### src/rtl/usb_reg_responder_pkg.sv
// Shared field widths, block IDs and access-type encoding for the CW305 USB register bus.
package usb_reg_responder_pkg;

    localparam int ADDR_WIDTH   = 21;
    localparam int BYTECNT_SIZE = 7;
    localparam int REG_BITS     = 5;
    localparam int BLOCK_BITS   = 3;

    localparam logic [BLOCK_BITS-1:0] MAIN_REG_SELECT  = 3'd0;
    localparam logic [BLOCK_BITS-1:0] TRACE_REG_SELECT = 3'd1;

    typedef enum logic [1:0] {
        ACC_NONE  = 2'b00,
        ACC_READ  = 2'b01,
        ACC_WRITE = 2'b10,
        ACC_ERR   = 2'b11
    } access_e;

    // Both strobes low at once is a host protocol violation, not a read or a write.
    function automatic access_e decode_access(input logic rdn, input logic wrn);
        access_e acc;
        case ({rdn, wrn})
            2'b01:   acc = ACC_READ;
            2'b10:   acc = ACC_WRITE;
            2'b00:   acc = ACC_ERR;
            default: acc = ACC_NONE;
        endcase
        return acc;
    endfunction

endpackage

### src/rtl/usb_reg_responder_if.sv
// Pad-side view of the CW305 parallel USB bus (address, data, strobes, output enable).
interface usb_reg_responder_if
    import usb_reg_responder_pkg::*;
#(
    parameter int pADDR_WIDTH = ADDR_WIDTH
) ();

    logic [pADDR_WIDTH-1:0] usb_addr;
    logic [7:0]             usb_din;
    logic [7:0]             usb_dout;
    logic                   usb_doe;
    logic                   usb_rdn;
    logic                   usb_wrn;
    logic                   usb_cen;

    modport master (
        output usb_addr, usb_din, usb_rdn, usb_wrn, usb_cen,
        input  usb_dout, usb_doe
    );

    modport slave (
        input  usb_addr, usb_din, usb_rdn, usb_wrn, usb_cen,
        output usb_dout, usb_doe
    );

endinterface

### src/rtl/usb_reg_responder.sv
// Target-side responder: decodes the USB register bus into one-cycle strobes for the
// register blocks and returns the selected block's read byte with zero-cycle latency.
module usb_reg_responder
    import usb_reg_responder_pkg::*;
#(
    parameter int pADDR_WIDTH   = ADDR_WIDTH,
    parameter int pBYTECNT_SIZE = BYTECNT_SIZE,
    parameter int pREG_BITS     = REG_BITS,
    parameter int pBLOCK_BITS   = BLOCK_BITS
) (
    input  logic                         usb_clk,
    input  logic                         resetn,
    usb_reg_responder_if.slave           usb,
    output logic [pBLOCK_BITS-1:0]       reg_block,
    output logic [pREG_BITS-1:0]         reg_address,
    output logic [pBYTECNT_SIZE-1:0]     reg_bytecnt,
    output logic [7:0]                   reg_datao,
    output logic                         reg_write,
    output logic                         reg_read,
    input  logic [8*2**pBLOCK_BITS-1:0]  reg_datai_flat,
    output logic                         bus_err
);

    localparam int NUM_BLOCKS = 2**pBLOCK_BITS;
    localparam int FIELD_BITS = pBYTECNT_SIZE + pREG_BITS + pBLOCK_BITS;

    logic                     cen_q,     cen_d;
    logic                     armed_q,   armed_d;
    logic [pBLOCK_BITS-1:0]   block_q,   block_d;
    logic [pREG_BITS-1:0]     address_q, address_d;
    logic [pBYTECNT_SIZE-1:0] bytecnt_q, bytecnt_d;
    logic [7:0]               datao_q,   datao_d;
    logic                     write_q,   write_d;
    logic                     read_q,    read_d;
    logic [7:0]               dout_q,    dout_d;
    logic                     doe_q,     doe_d;
    logic                     bus_err_q, bus_err_d;

    access_e access;
    logic    acc_start;
    logic    addr_unused;

    logic [7:0] blk_data [NUM_BLOCKS];

    for (genvar g = 0; g < NUM_BLOCKS; g++) begin : g_blk_slice
        assign blk_data[g] = reg_datai_flat[8*g +: 8];
    end

    assign addr_unused = ^usb.usb_addr[pADDR_WIDTH-1:FIELD_BITS];

    assign access = decode_access(usb.usb_rdn, usb.usb_wrn);
    // armed_q blocks a start until cen has been seen high after reset, so a host
    // still holding cen low across reset release never triggers a spurious access.
    assign acc_start = !usb.usb_cen && cen_q && armed_q;

    // NOTE: every always_comb output gets a default first so no latch is inferred.
    always_comb begin
        cen_d     = usb.usb_cen;
        armed_d   = armed_q | usb.usb_cen;
        block_d   = usb.usb_addr[pBYTECNT_SIZE+pREG_BITS +: pBLOCK_BITS];
        address_d = usb.usb_addr[pBYTECNT_SIZE +: pREG_BITS];
        bytecnt_d = usb.usb_addr[pBYTECNT_SIZE-1:0];
        datao_d   = datao_q;
        dout_d    = dout_q;
        write_d   = 1'b0;
        read_d    = 1'b0;
        doe_d     = (access == ACC_READ);
        bus_err_d = bus_err_q;

        if (acc_start) begin
            case (access)
                ACC_WRITE: begin
                    datao_d = usb.usb_din;
                    write_d = 1'b1;
                end
                ACC_READ: begin
                    // Address fields were registered at least one edge earlier, so the
                    // block's combinational read data is already settled here.
                    dout_d = blk_data[block_q];
                    read_d = 1'b1;
                end
                ACC_ERR:  bus_err_d = 1'b1;
                default:  ;
            endcase
        end
    end

    // NOTE: sequential state uses non-blocking assignments only.
    always_ff @(posedge usb_clk or negedge resetn) begin
        if (!resetn) begin
            cen_q     <= 1'b1;
            armed_q   <= 1'b0;
            block_q   <= '0;
            address_q <= '0;
            bytecnt_q <= '0;
            datao_q   <= '0;
            write_q   <= 1'b0;
            read_q    <= 1'b0;
            dout_q    <= '0;
            doe_q     <= 1'b0;
            bus_err_q <= 1'b0;
        end else begin
            cen_q     <= cen_d;
            armed_q   <= armed_d;
            block_q   <= block_d;
            address_q <= address_d;
            bytecnt_q <= bytecnt_d;
            datao_q   <= datao_d;
            write_q   <= write_d;
            read_q    <= read_d;
            dout_q    <= dout_d;
            doe_q     <= doe_d;
            bus_err_q <= bus_err_d;
        end
    end

    assign reg_block    = block_q;
    assign reg_address  = address_q;
    assign reg_bytecnt  = bytecnt_q;
    assign reg_datao    = datao_q;
    assign reg_write    = write_q;
    assign reg_read     = read_q;
    assign bus_err      = bus_err_q;
    assign usb.usb_dout = dout_q;
    assign usb.usb_doe  = doe_q;

endmodule

### src/flat_wrapper.sv
// flat-port wrapper written by rule: the top's interface ports become plain ports
module usb_reg_responder_flat import usb_reg_responder_pkg::*;
#(
    parameter int pADDR_WIDTH   = ADDR_WIDTH,
    parameter int pBYTECNT_SIZE = BYTECNT_SIZE,
    parameter int pREG_BITS     = REG_BITS,
    parameter int pBLOCK_BITS   = BLOCK_BITS
)
  (usb_clk, resetn, reg_block, reg_address, reg_bytecnt, reg_datao, reg_write, reg_read, reg_datai_flat, bus_err, usb_usb_addr, usb_usb_din, usb_usb_rdn, usb_usb_wrn, usb_usb_cen, usb_usb_dout, usb_usb_doe);
  usb_reg_responder_if #(.pADDR_WIDTH(pADDR_WIDTH)) usb_i ();
  input  logic usb_clk;
  input  logic resetn;
  output logic [pBLOCK_BITS-1:0] reg_block;
  output logic [pREG_BITS-1:0] reg_address;
  output logic [pBYTECNT_SIZE-1:0] reg_bytecnt;
  output logic [7:0] reg_datao;
  output logic reg_write;
  output logic reg_read;
  input  logic [8*2**pBLOCK_BITS-1:0] reg_datai_flat;
  output logic bus_err;
  input wire logic [$bits(usb_i.usb_addr)-1:0] usb_usb_addr;
  input wire logic [$bits(usb_i.usb_din)-1:0] usb_usb_din;
  input wire logic [$bits(usb_i.usb_rdn)-1:0] usb_usb_rdn;
  input wire logic [$bits(usb_i.usb_wrn)-1:0] usb_usb_wrn;
  input wire logic [$bits(usb_i.usb_cen)-1:0] usb_usb_cen;
  output wire logic [$bits(usb_i.usb_dout)-1:0] usb_usb_dout;
  output wire logic [$bits(usb_i.usb_doe)-1:0] usb_usb_doe;
  assign usb_i.usb_addr = usb_usb_addr;
  assign usb_i.usb_din = usb_usb_din;
  assign usb_i.usb_rdn = usb_usb_rdn;
  assign usb_i.usb_wrn = usb_usb_wrn;
  assign usb_i.usb_cen = usb_usb_cen;
  assign usb_usb_dout = usb_i.usb_dout;
  assign usb_usb_doe = usb_i.usb_doe;
  usb_reg_responder #(.pADDR_WIDTH(pADDR_WIDTH), .pBYTECNT_SIZE(pBYTECNT_SIZE), .pREG_BITS(pREG_BITS), .pBLOCK_BITS(pBLOCK_BITS)) u_core (.usb_clk(usb_clk), .resetn(resetn), .usb(usb_i), .reg_block(reg_block), .reg_address(reg_address), .reg_bytecnt(reg_bytecnt), .reg_datao(reg_datao), .reg_write(reg_write), .reg_read(reg_read), .reg_datai_flat(reg_datai_flat), .bus_err(bus_err));
endmodule
### config.mk
export PLATFORM = ihp-sg13g2
export DESIGN_NAME = usb_reg_responder_flat
export DESIGN_NICKNAME = d
export VERILOG_FILES = /design/src/rtl/usb_reg_responder_pkg.sv /design/src/rtl/usb_reg_responder_if.sv /design/src/rtl/usb_reg_responder.sv /design/src/flat_wrapper.sv
export SDC_FILE = /design/constraint.sdc
export NUM_CORES = 1
export LEC_CHECK = 0
export BUFFER_PORTS_ARGS = -buffer_cell sg13g2_buf_4
export CAP_MARGIN = 20
export CORE_AREA = 17 17 110 104
export DETAILED_ROUTE_END_ITERATION = 16
export DIE_AREA = 0 0 127 121
export GPL_TIMING_DRIVEN = 1
export PLACE_DENSITY = 0.78
export SLEW_MARGIN = 30
export SYNTH_ARGS = -nofsm -noshare
export SYNTH_HDL_FRONTEND = slang
export SYNTH_SLANG_ARGS = --single-unit
export TNS_END_PERCENT = 5
### constraint.sdc
create_clock -name usb_clk -period 1.2 [get_ports usb_clk]
set_clock_uncertainty 0.1 [all_clocks]
set_input_delay 0 -clock usb_clk [delete_from_list [all_inputs] [get_ports usb_clk]]
set_output_delay 0 -clock usb_clk [all_outputs]
set_load 0.01 [all_outputs]
### ihp-sg13g2_excerpts/config.mk
# Some lines of ihp-sg13g2/config.mk
# The design's config.mk overrides what is set with ?=.
export DONT_USE_CELLS += \
sg13g2_lgcp_1 \
sg13g2_sighold \
sg13g2_slgcp_1 \
sg13g2_dfrbp_2
export IO_PLACER_V ?= Metal2
export IO_PLACER_H ?= Metal3
export MIN_ROUTING_LAYER    ?= Metal2
export MAX_ROUTING_LAYER    ?= Metal5
### ihp-sg13g2_excerpts/tech.lef
# Some lines of ihp-sg13g2/lef/sg13g2_tech.lef
LAYER Metal1
  TYPE ROUTING ;
  DIRECTION HORIZONTAL ;
  PITCH 0.42 ;
  WIDTH 0.16 ;
END Metal1
LAYER Metal2
  TYPE ROUTING ;
  DIRECTION VERTICAL ;
  PITCH 0.48 ;
  WIDTH 0.20 ;
END Metal2
LAYER Metal3
  TYPE ROUTING ;
  DIRECTION HORIZONTAL ;
  PITCH 0.42 ;
  WIDTH 0.20 ;
END Metal3
LAYER Metal4
  TYPE ROUTING ;
  DIRECTION VERTICAL ;
  PITCH 0.48 ;
  WIDTH 0.20 ;
END Metal4
LAYER Metal5
  TYPE ROUTING ;
  DIRECTION HORIZONTAL ;
  PITCH 0.42 ;
  WIDTH 0.20 ;
END Metal5
# Some lines of ihp-sg13g2/lef/sg13g2_stdcell.lef
SITE CoreSite
  CLASS CORE ;
  SIZE 0.48 BY 3.78 ;
END CoreSite
### ihp-sg13g2_excerpts/setRC.tcl
# Some lines of ihp-sg13g2/setRC.tcl
# kohm/um and pF/um, for estimates until the routed wires are extracted.
set_layer_rc -layer Metal2 -resistance 2.53519E-03 -capacitance 1.69121E-04
set_layer_rc -layer Metal3 -resistance 1.54329E-03 -capacitance 1.82832E-04
set_layer_rc -layer Metal4 -resistance 6.31424E-04 -capacitance 1.66454E-04
set_layer_rc -layer Metal5 -resistance 6.84051E-04 -capacitance 8.57431E-05
set_wire_rc -signal -resistance 2.07259E-03 -capacitance 1.73072E-04
set_wire_rc -clock -resistance 2.48603E-03 -capacitance 1.44812E-04
### ihp-sg13g2_excerpts/cells.lib
/* Excerpt of the cell library that the flow read, with its values unchanged. It holds, for a
   selection of cell families, the type with the most total area after synthesis. It also covers
   part of the worst setup path after synthesis. Delay tables are given for some arcs of that path,
   cut to the rows and columns near its slews and loads. Where several tables fit an arc's edges,
   the slowest sets its delay; tables that set no delay on this path are left out. The other tables
   are samples, cut to their first index points. Everything else is left out. */
/* ihp-sg13g2/lib/sg13g2_stdcell_typ_1p20V_25C.lib */
library (sg13g2_stdcell_typ_1p20V_25C) {
  delay_model : table_lookup;
  capacitive_load_unit (1,pf);
  leakage_power_unit : "1pW";
  time_unit : "1ns";
  voltage_unit : "1V";
  nom_temperature : 25;
  nom_voltage : 1.2;
  operating_conditions (sg13g2_stdcell_typ_1p20V_25C) {
    process : 1;
    temperature : 25;
    voltage : 1.2;
  }
  power_lut_template (POWER_7x7ds1) {
    variable_1 : input_transition_time;
    variable_2 : total_output_net_capacitance;
  }
  lu_table_template (TIMING_DELAY_7x7ds1) {
    variable_1 : input_net_transition;
    variable_2 : total_output_net_capacitance;
  }
  power_lut_template (passive_POWER_7x1ds1) {
    variable_1 : input_transition_time;
  }
  cell (sg13g2_buf_16) {
    area : 45.36;
    cell_leakage_power : 1385.39;
    pin (X) {
      direction : "output";
      function : "A";
      timing () {
        related_pin : "A";
        timing_sense : positive_unate;
        timing_type : combinational;
        cell_rise (TIMING_DELAY_7x7ds1) {
          index_1 ("0.0186, 0.0966, 0.174, 0.3294");
          index_2 ("0.001, 0.3744");
          values ( \
            "0.0559696, 0.129942", \
            "0.09361, 0.168776", \
            "0.118026, 0.195208", \
            "0.153532, 0.234971" \
          );
        }
      }
    }
    pin (A) {
      direction : "input";
      capacitance : 0.0170499;
    }
  }
  cell (sg13g2_dfrbpq_1) {
    area : 48.9888;
    cell_leakage_power : 510.516;
    pin (Q) {
      direction : "output";
      function : "IQ";
      timing () {
        related_pin : "CLK";
        timing_sense : non_unate;
        timing_type : rising_edge;
        cell_rise (TIMING_DELAY_7x7ds1) {
          index_1 ("0.0186, 0.0966");
          index_2 ("0.001, 0.0234, 0.039, 0.0648");
          values ( \
            "0.156312, 0.221556, 0.264872, 0.336742", \
            "0.193883, 0.259702, 0.303134, 0.374646" \
          );
        }
      }
    }
    pin (CLK) {
      direction : "input";
      capacitance : 0.00276968;
      internal_power () {
        rise_power (passive_POWER_7x1ds1) {
          index_1 ("0.0186, 0.0966");
          values ( \
            "0.0110468, 0.0106605" \
          );
        }
      }
    }
    pin (D) {
      direction : "input";
      capacitance : 0.00141962;
    }
    pin (RESET_B) {
      direction : "input";
      capacitance : 0.00508666;
    }
    ff (IQ,IQN) {
      clear : "RESET_B'";
      clocked_on : "CLK";
      next_state : "D";
    }
  }
  cell (sg13g2_mux2_1) {
    area : 18.144;
    cell_leakage_power : 246.339;
    pin (X) {
      direction : "output";
      function : "(!S*A0)+(S*A1)";
      timing () {
        related_pin : "A1";
        timing_sense : positive_unate;
        timing_type : combinational;
        cell_fall (TIMING_DELAY_7x7ds1) {
          index_1 ("0.0186, 0.0966");
          index_2 ("0.001, 0.0234");
          values ( \
            "0.0969935, 0.171768", \
            "0.128675, 0.204437" \
          );
        }
      }
      timing () {
        related_pin : "S";
        timing_sense : negative_unate;
        timing_type : combinational;
        when : "(A0 * !A1)";
        cell_fall (TIMING_DELAY_7x7ds1) {
          index_1 ("0.0186, 0.0966, 0.174");
          index_2 ("0.001, 0.0234, 0.039");
          values ( \
            "0.138607, 0.204684, 0.240811", \
            "0.171992, 0.237997, 0.274246", \
            "0.193266, 0.259153, 0.295551" \
          );
        }
      }
      internal_power () {
        related_pin : "S";
        rise_power (POWER_7x7ds1) {
          index_1 ("0.0186, 0.0966, 0.174");
          index_2 ("0.001, 0.0234, 0.039");
          values ( \
            "0.00907677, 0.00945737, 0.00948487", \
            "0.00898543, 0.00934673, 0.00940513", \
            "0.00895423, 0.00924473, 0.00930633" \
          );
        }
      }
    }
    pin (A0) {
      direction : "input";
      capacitance : 0.00278055;
    }
    pin (A1) {
      direction : "input";
      capacitance : 0.00288461;
    }
    pin (S) {
      direction : "input";
      capacitance : 0.00505031;
    }
  }
  cell (sg13g2_mux4_1) {
    area : 38.1024;
    pin (X) {
      direction : "output";
      function : "(A0*(!S0*!S1))+(A1*(S0*!S1))+(A2*(!S0*S1))+(A3*(S0*S1))";
      timing () {
        related_pin : "A3";
        timing_sense : positive_unate;
        timing_type : combinational;
        cell_fall (TIMING_DELAY_7x7ds1) {
          index_1 ("0.0186, 0.0966");
          index_2 ("0.001, 0.0234");
          values ( \
            "0.171646, 0.252591", \
            "0.202228, 0.283032" \
          );
        }
      }
    }
    pin (A0) {
      direction : "input";
      capacitance : 0.0027824;
    }
    pin (A1) {
      direction : "input";
      capacitance : 0.00275974;
    }
    pin (A2) {
      direction : "input";
      capacitance : 0.00278105;
    }
    pin (A3) {
      direction : "input";
      capacitance : 0.00284281;
    }
    pin (S0) {
      direction : "input";
      capacitance : 0.00824878;
    }
    pin (S1) {
      direction : "input";
      capacitance : 0.00501805;
    }
  }
}
The excerpt's cells in the synthesized netlist
{"lib_cell": "dfrbpq_1", "n": 37, "total_area_um2": 1812.6}
{"lib_cell": "mux2_1", "n": 46, "total_area_um2": 834.6}
{"lib_cell": "mux4_1", "n": 8, "total_area_um2": 304.8}
{"lib_cell": "buf_16", "n": 4, "total_area_um2": 181.4}
{"lib_cell": "types not in the excerpt (9)", "n": 16, "total_area_um2": 172.4}
{"lib_cell": "total", "n": 111, "total_area_um2": 3305.8}

Slew, load and delay along the worst setup path after synthesis
No wires, ideal clock.
{"block": "synth_launch", "kind": "reg2reg", "launch_clk_at_ns": 0.0000}
{"lib_cell": "dfrbpq_1", "arc": "CLK to Q", "edge_in_out": "rise to rise", "input_transition_ns": 0.0000, "output_load_pF": 0.0273, "arc_delay_ns": 0.2234}
{"lib_cell": "buf_16", "arc": "A to X", "edge_in_out": "rise to rise", "input_transition_ns": 0.1189, "output_load_pF": 0.0622, "arc_delay_ns": 0.1130}
{"lib_cell": "buf_16", "arc": "A to X", "edge_in_out": "rise to rise", "input_transition_ns": 0.0337, "output_load_pF": 0.0510, "arc_delay_ns": 0.0732}
{"lib_cell": "mux2_1", "arc": "S to X", "edge_in_out": "rise to fall", "input_transition_ns": 0.0272, "output_load_pF": 0.0028, "arc_delay_ns": 0.1476}
{"lib_cell": "mux4_1", "arc": "A3 to X", "edge_in_out": "fall to fall", "input_transition_ns": 0.0342, "output_load_pF": 0.0028, "arc_delay_ns": 0.1844}
{"lib_cell": "mux2_1", "arc": "A1 to X", "edge_in_out": "fall to fall", "input_transition_ns": 0.0380, "output_load_pF": 0.0014, "arc_delay_ns": 0.1063}
{"block": "synth_path_end", "t_arrival_ns": 0.8480, "required_time_ns": 0.9782, "slack_ns": 0.1302}

==> impl_metrics.ini <==
[timing]
max_freq_ghz = 0.900
fin_crit_ns = 1.11
relSlewSlack_pct = 91.6
grt_setup_unrepaired = no
setup_viol = 0
worst_pin_slew_ns = 0.211
drv_fanout = 0
slew_viol_final = 0
hold_violations = 0
fin_hold_ws_ns = 0.118
setup_tns_ns = 0
min_period_over_period_pct = 92.6

[global_route]
grt.total_usage_pct = 8.11
grt_max_degree = 9
grt_pass1_wl_um = 12800
grt_pass1_vias = 1668
antenna_found_initial = 0
gr-total-overflow = 0

[setup_path]
cp_max_fo = 8
timing.rr.start = u_core.reg_block[2]$_DFF_PN0_
crit_slowest_cell = dfrbpq_2
cp_num_buf_inv = 2
rr_endpoint = u_core.usb.usb_dout[4]$_DFFE_PN0P_
cp_data_arrival_time_ns = 1.12
cp-start-kind = flop
r2r_slack_ns = 0.09
crit_top_cell = mux2_1
critPathMaxStageDelay_ns = 0.21
r2r_cells = 5
path_cells = buf_8 > buf_1 > mux2_1 > mux4_1 > mux2_1
cp_data_required_time_ns = 1.20
critPathCaptureType = flop
cp_top_family = multiplexers
critPathKind = flop to flop

[clock_tree]
clock_path_buffers = 2
clock_tree.htree_level_count = 3
cts_tree = done
insertion_delay_ns = 0.22
cts_sinks = 37
cts-root-buf = buf_4
cts_setup_buffers = 0
clk_transition_reported_paths_ns = 0.04
cts_inserted_buffers = 9

[die]
nWellTaps = 0
io_pins = 133
die_y_um = 121
dieArea_mm2 = 0.0154
die_w_um = 127
row_count = 22
start_util_pct = 42.9
core-area_mm2 = 0.00770

[route]
dr.pass1.iters = 6
wire_per_inst_um = 31.0
drtIter0Drc = 56
wirelength_um = 8870
drc = 0
via_count = 1440
ant_nets = 0
vias_per_cell = 5.03

[power_and_ir_drop]
vdd_drop_max_uv = 4490
power.leakage_nw = 192
p_per_area_mw_per_mm2 = 553
finalPower_mw = 3.15

[hold_path]
min_path_cells = 4
worstHoldStart = reg_datai_flat[43]
holdPathEnd = u_core.usb.usb_dout[3]$_DFFE_PN0P_
hp-class = input port to flop

[yosys]
yosys_warnings = 1
synth.area.top_cells = dfrbpq_1, mux2_1, mux4_1
syn_area_per_cell_um2 = 29.8
syn_nets = 209
synthCells = 111
syn_area_mm2 = 0.00331
synth-seq-cells = 37
ys_seq_area_share_pct = 54.8
synth_top_area_share_pct = 54.8
yosysUniqueCellTypes = 13
synth_top_area_cell = dfrbpq_1

[outcome]
status = finished, final reports clean

[finish]
final_nets = 383
layout-drive-gt1-share_pct = 51.4
area_growth_pct = 72.7
diodes = 0

[job]
cap_violations = 0

[place]
dpl.hpwl_um = 6970
gp_congestion = 0.618
numPortBuffers = 126
worst register-to-register path, stage by stage, from the launching register on:
cell      delay (ns)
dfrbpq_2        0.21
buf_8           0.10
buf_1           0.12
mux2_1          0.18
mux4_1          0.19
mux2_1          0.11
flip-flops by register name (all words and copies together), names as in the netlist:
name	flops
u_core.reg_datao	8
u_core.usb.usb_dout	8
u_core.reg_bytecnt	7
u_core.reg_address	5
u_core.reg_block	3
u_core.armed_q	1
u_core.bus_err	1
u_core.cen_q	1
u_core.reg_read	1
u_core.reg_write	1
u_core.usb.usb_doe	1
synthesized netlist by cell type:
library cell / count
inv_1: 3
nor2_1: 1
buf_1: 1
mux2_1: 46
or2_1: 2
mux2_2: 2
mux4_1: 8
buf_2: 2
buf_8: 1
nand2b_1: 1
dfrbpq_1: 37
buf_16: 4
nor4_1: 3
layout make-up:
class                   count  area (um^2)
clock inverters             3         16.3
clock buffers               9          131
inverters                   3         16.3
repair buffers            171         2470
multi-input cells          63         1260
flip-flops and latches     37         1810
fillers                   296         2000
logic make-up after synthesis:
family,after synthesis,share of synthesized area [%]
buffers and inverters,11,7.46
flip-flops,37,54.8
multiplexers,56,35.7
AND/OR/NAND/NOR,7,2.03
repair_timing:
item                       in CTS  in global routing
hold endpoints to repair       32                  0
resized for setup               0                  2
hold buffers                   28                  0
setup endpoints to repair       0                  8
per-layer routing:
layer	wire, um	vias up	GRT usage (%)
Metal1	-	798	-
Metal2	4130	631	18.2
Metal4	66	0	0
Metal5	0	-	0
Metal3	4680	11	14.6
where the power goes:
part / switching (mW) / internal [mW]
clock network: 0.266 / 0.282
logic: 0.204 / 0.505
registers: 0.0556 / 1.84
through the flow:
stage | setup WS (ns) | cells | instance area, um^2 | util, %
after floorplan | 0.130 | 111 | 3310 | -
after global placement | 0.0774 | 246 | 5090 | 66.1
after detailed placement | 0.0624 | 246 | 5090 | 66.1
after CTS | 0.0521 | 286 | 5700 | 73.9
after global routing | 0.0156 | 286 | 5710 | 74.1
final | 0.0883 | 286 | 5710 | 74.1
worst max path at each step:
stage / start / end / cells after the start
floorplan: u_core.reg_block[2]$_DFF_PN0_ / u_core.usb.usb_dout[0]$_DFFE_PN0P_ / 5
global placement: u_core.armed_q$_DFF_PN0_ / u_core.usb.usb_dout[6]$_DFFE_PN0P_ / 4
detailed placement: u_core.reg_block[2]$_DFF_PN0_ / u_core.usb.usb_dout[4]$_DFFE_PN0P_ / 5
CTS: u_core.reg_block[2]$_DFF_PN0_ / u_core.usb.usb_dout[4]$_DFFE_PN0P_ / 5
global route: u_core.cen_q$_DFF_PN1_ / u_core.reg_datao[1]$_DFFE_PN0P_ / 4
finish: u_core.reg_block[2]$_DFF_PN0_ / u_core.usb.usb_dout[4]$_DFFE_PN0P_ / 5
layout by cell type, fill, tap and decap left out, types with 3 or more instances in the layout:
cell type,synthesis,final
buf_1,1,9
buf_2,2,4
buf_4,0,136
buf_8,1,3
dfrbpq_1,37,36
dlygate4sd3_1,0,28
inv_1,3,6
mux2_1,46,46
mux4_1,8,8
Power figures use the tool's default switching activity.
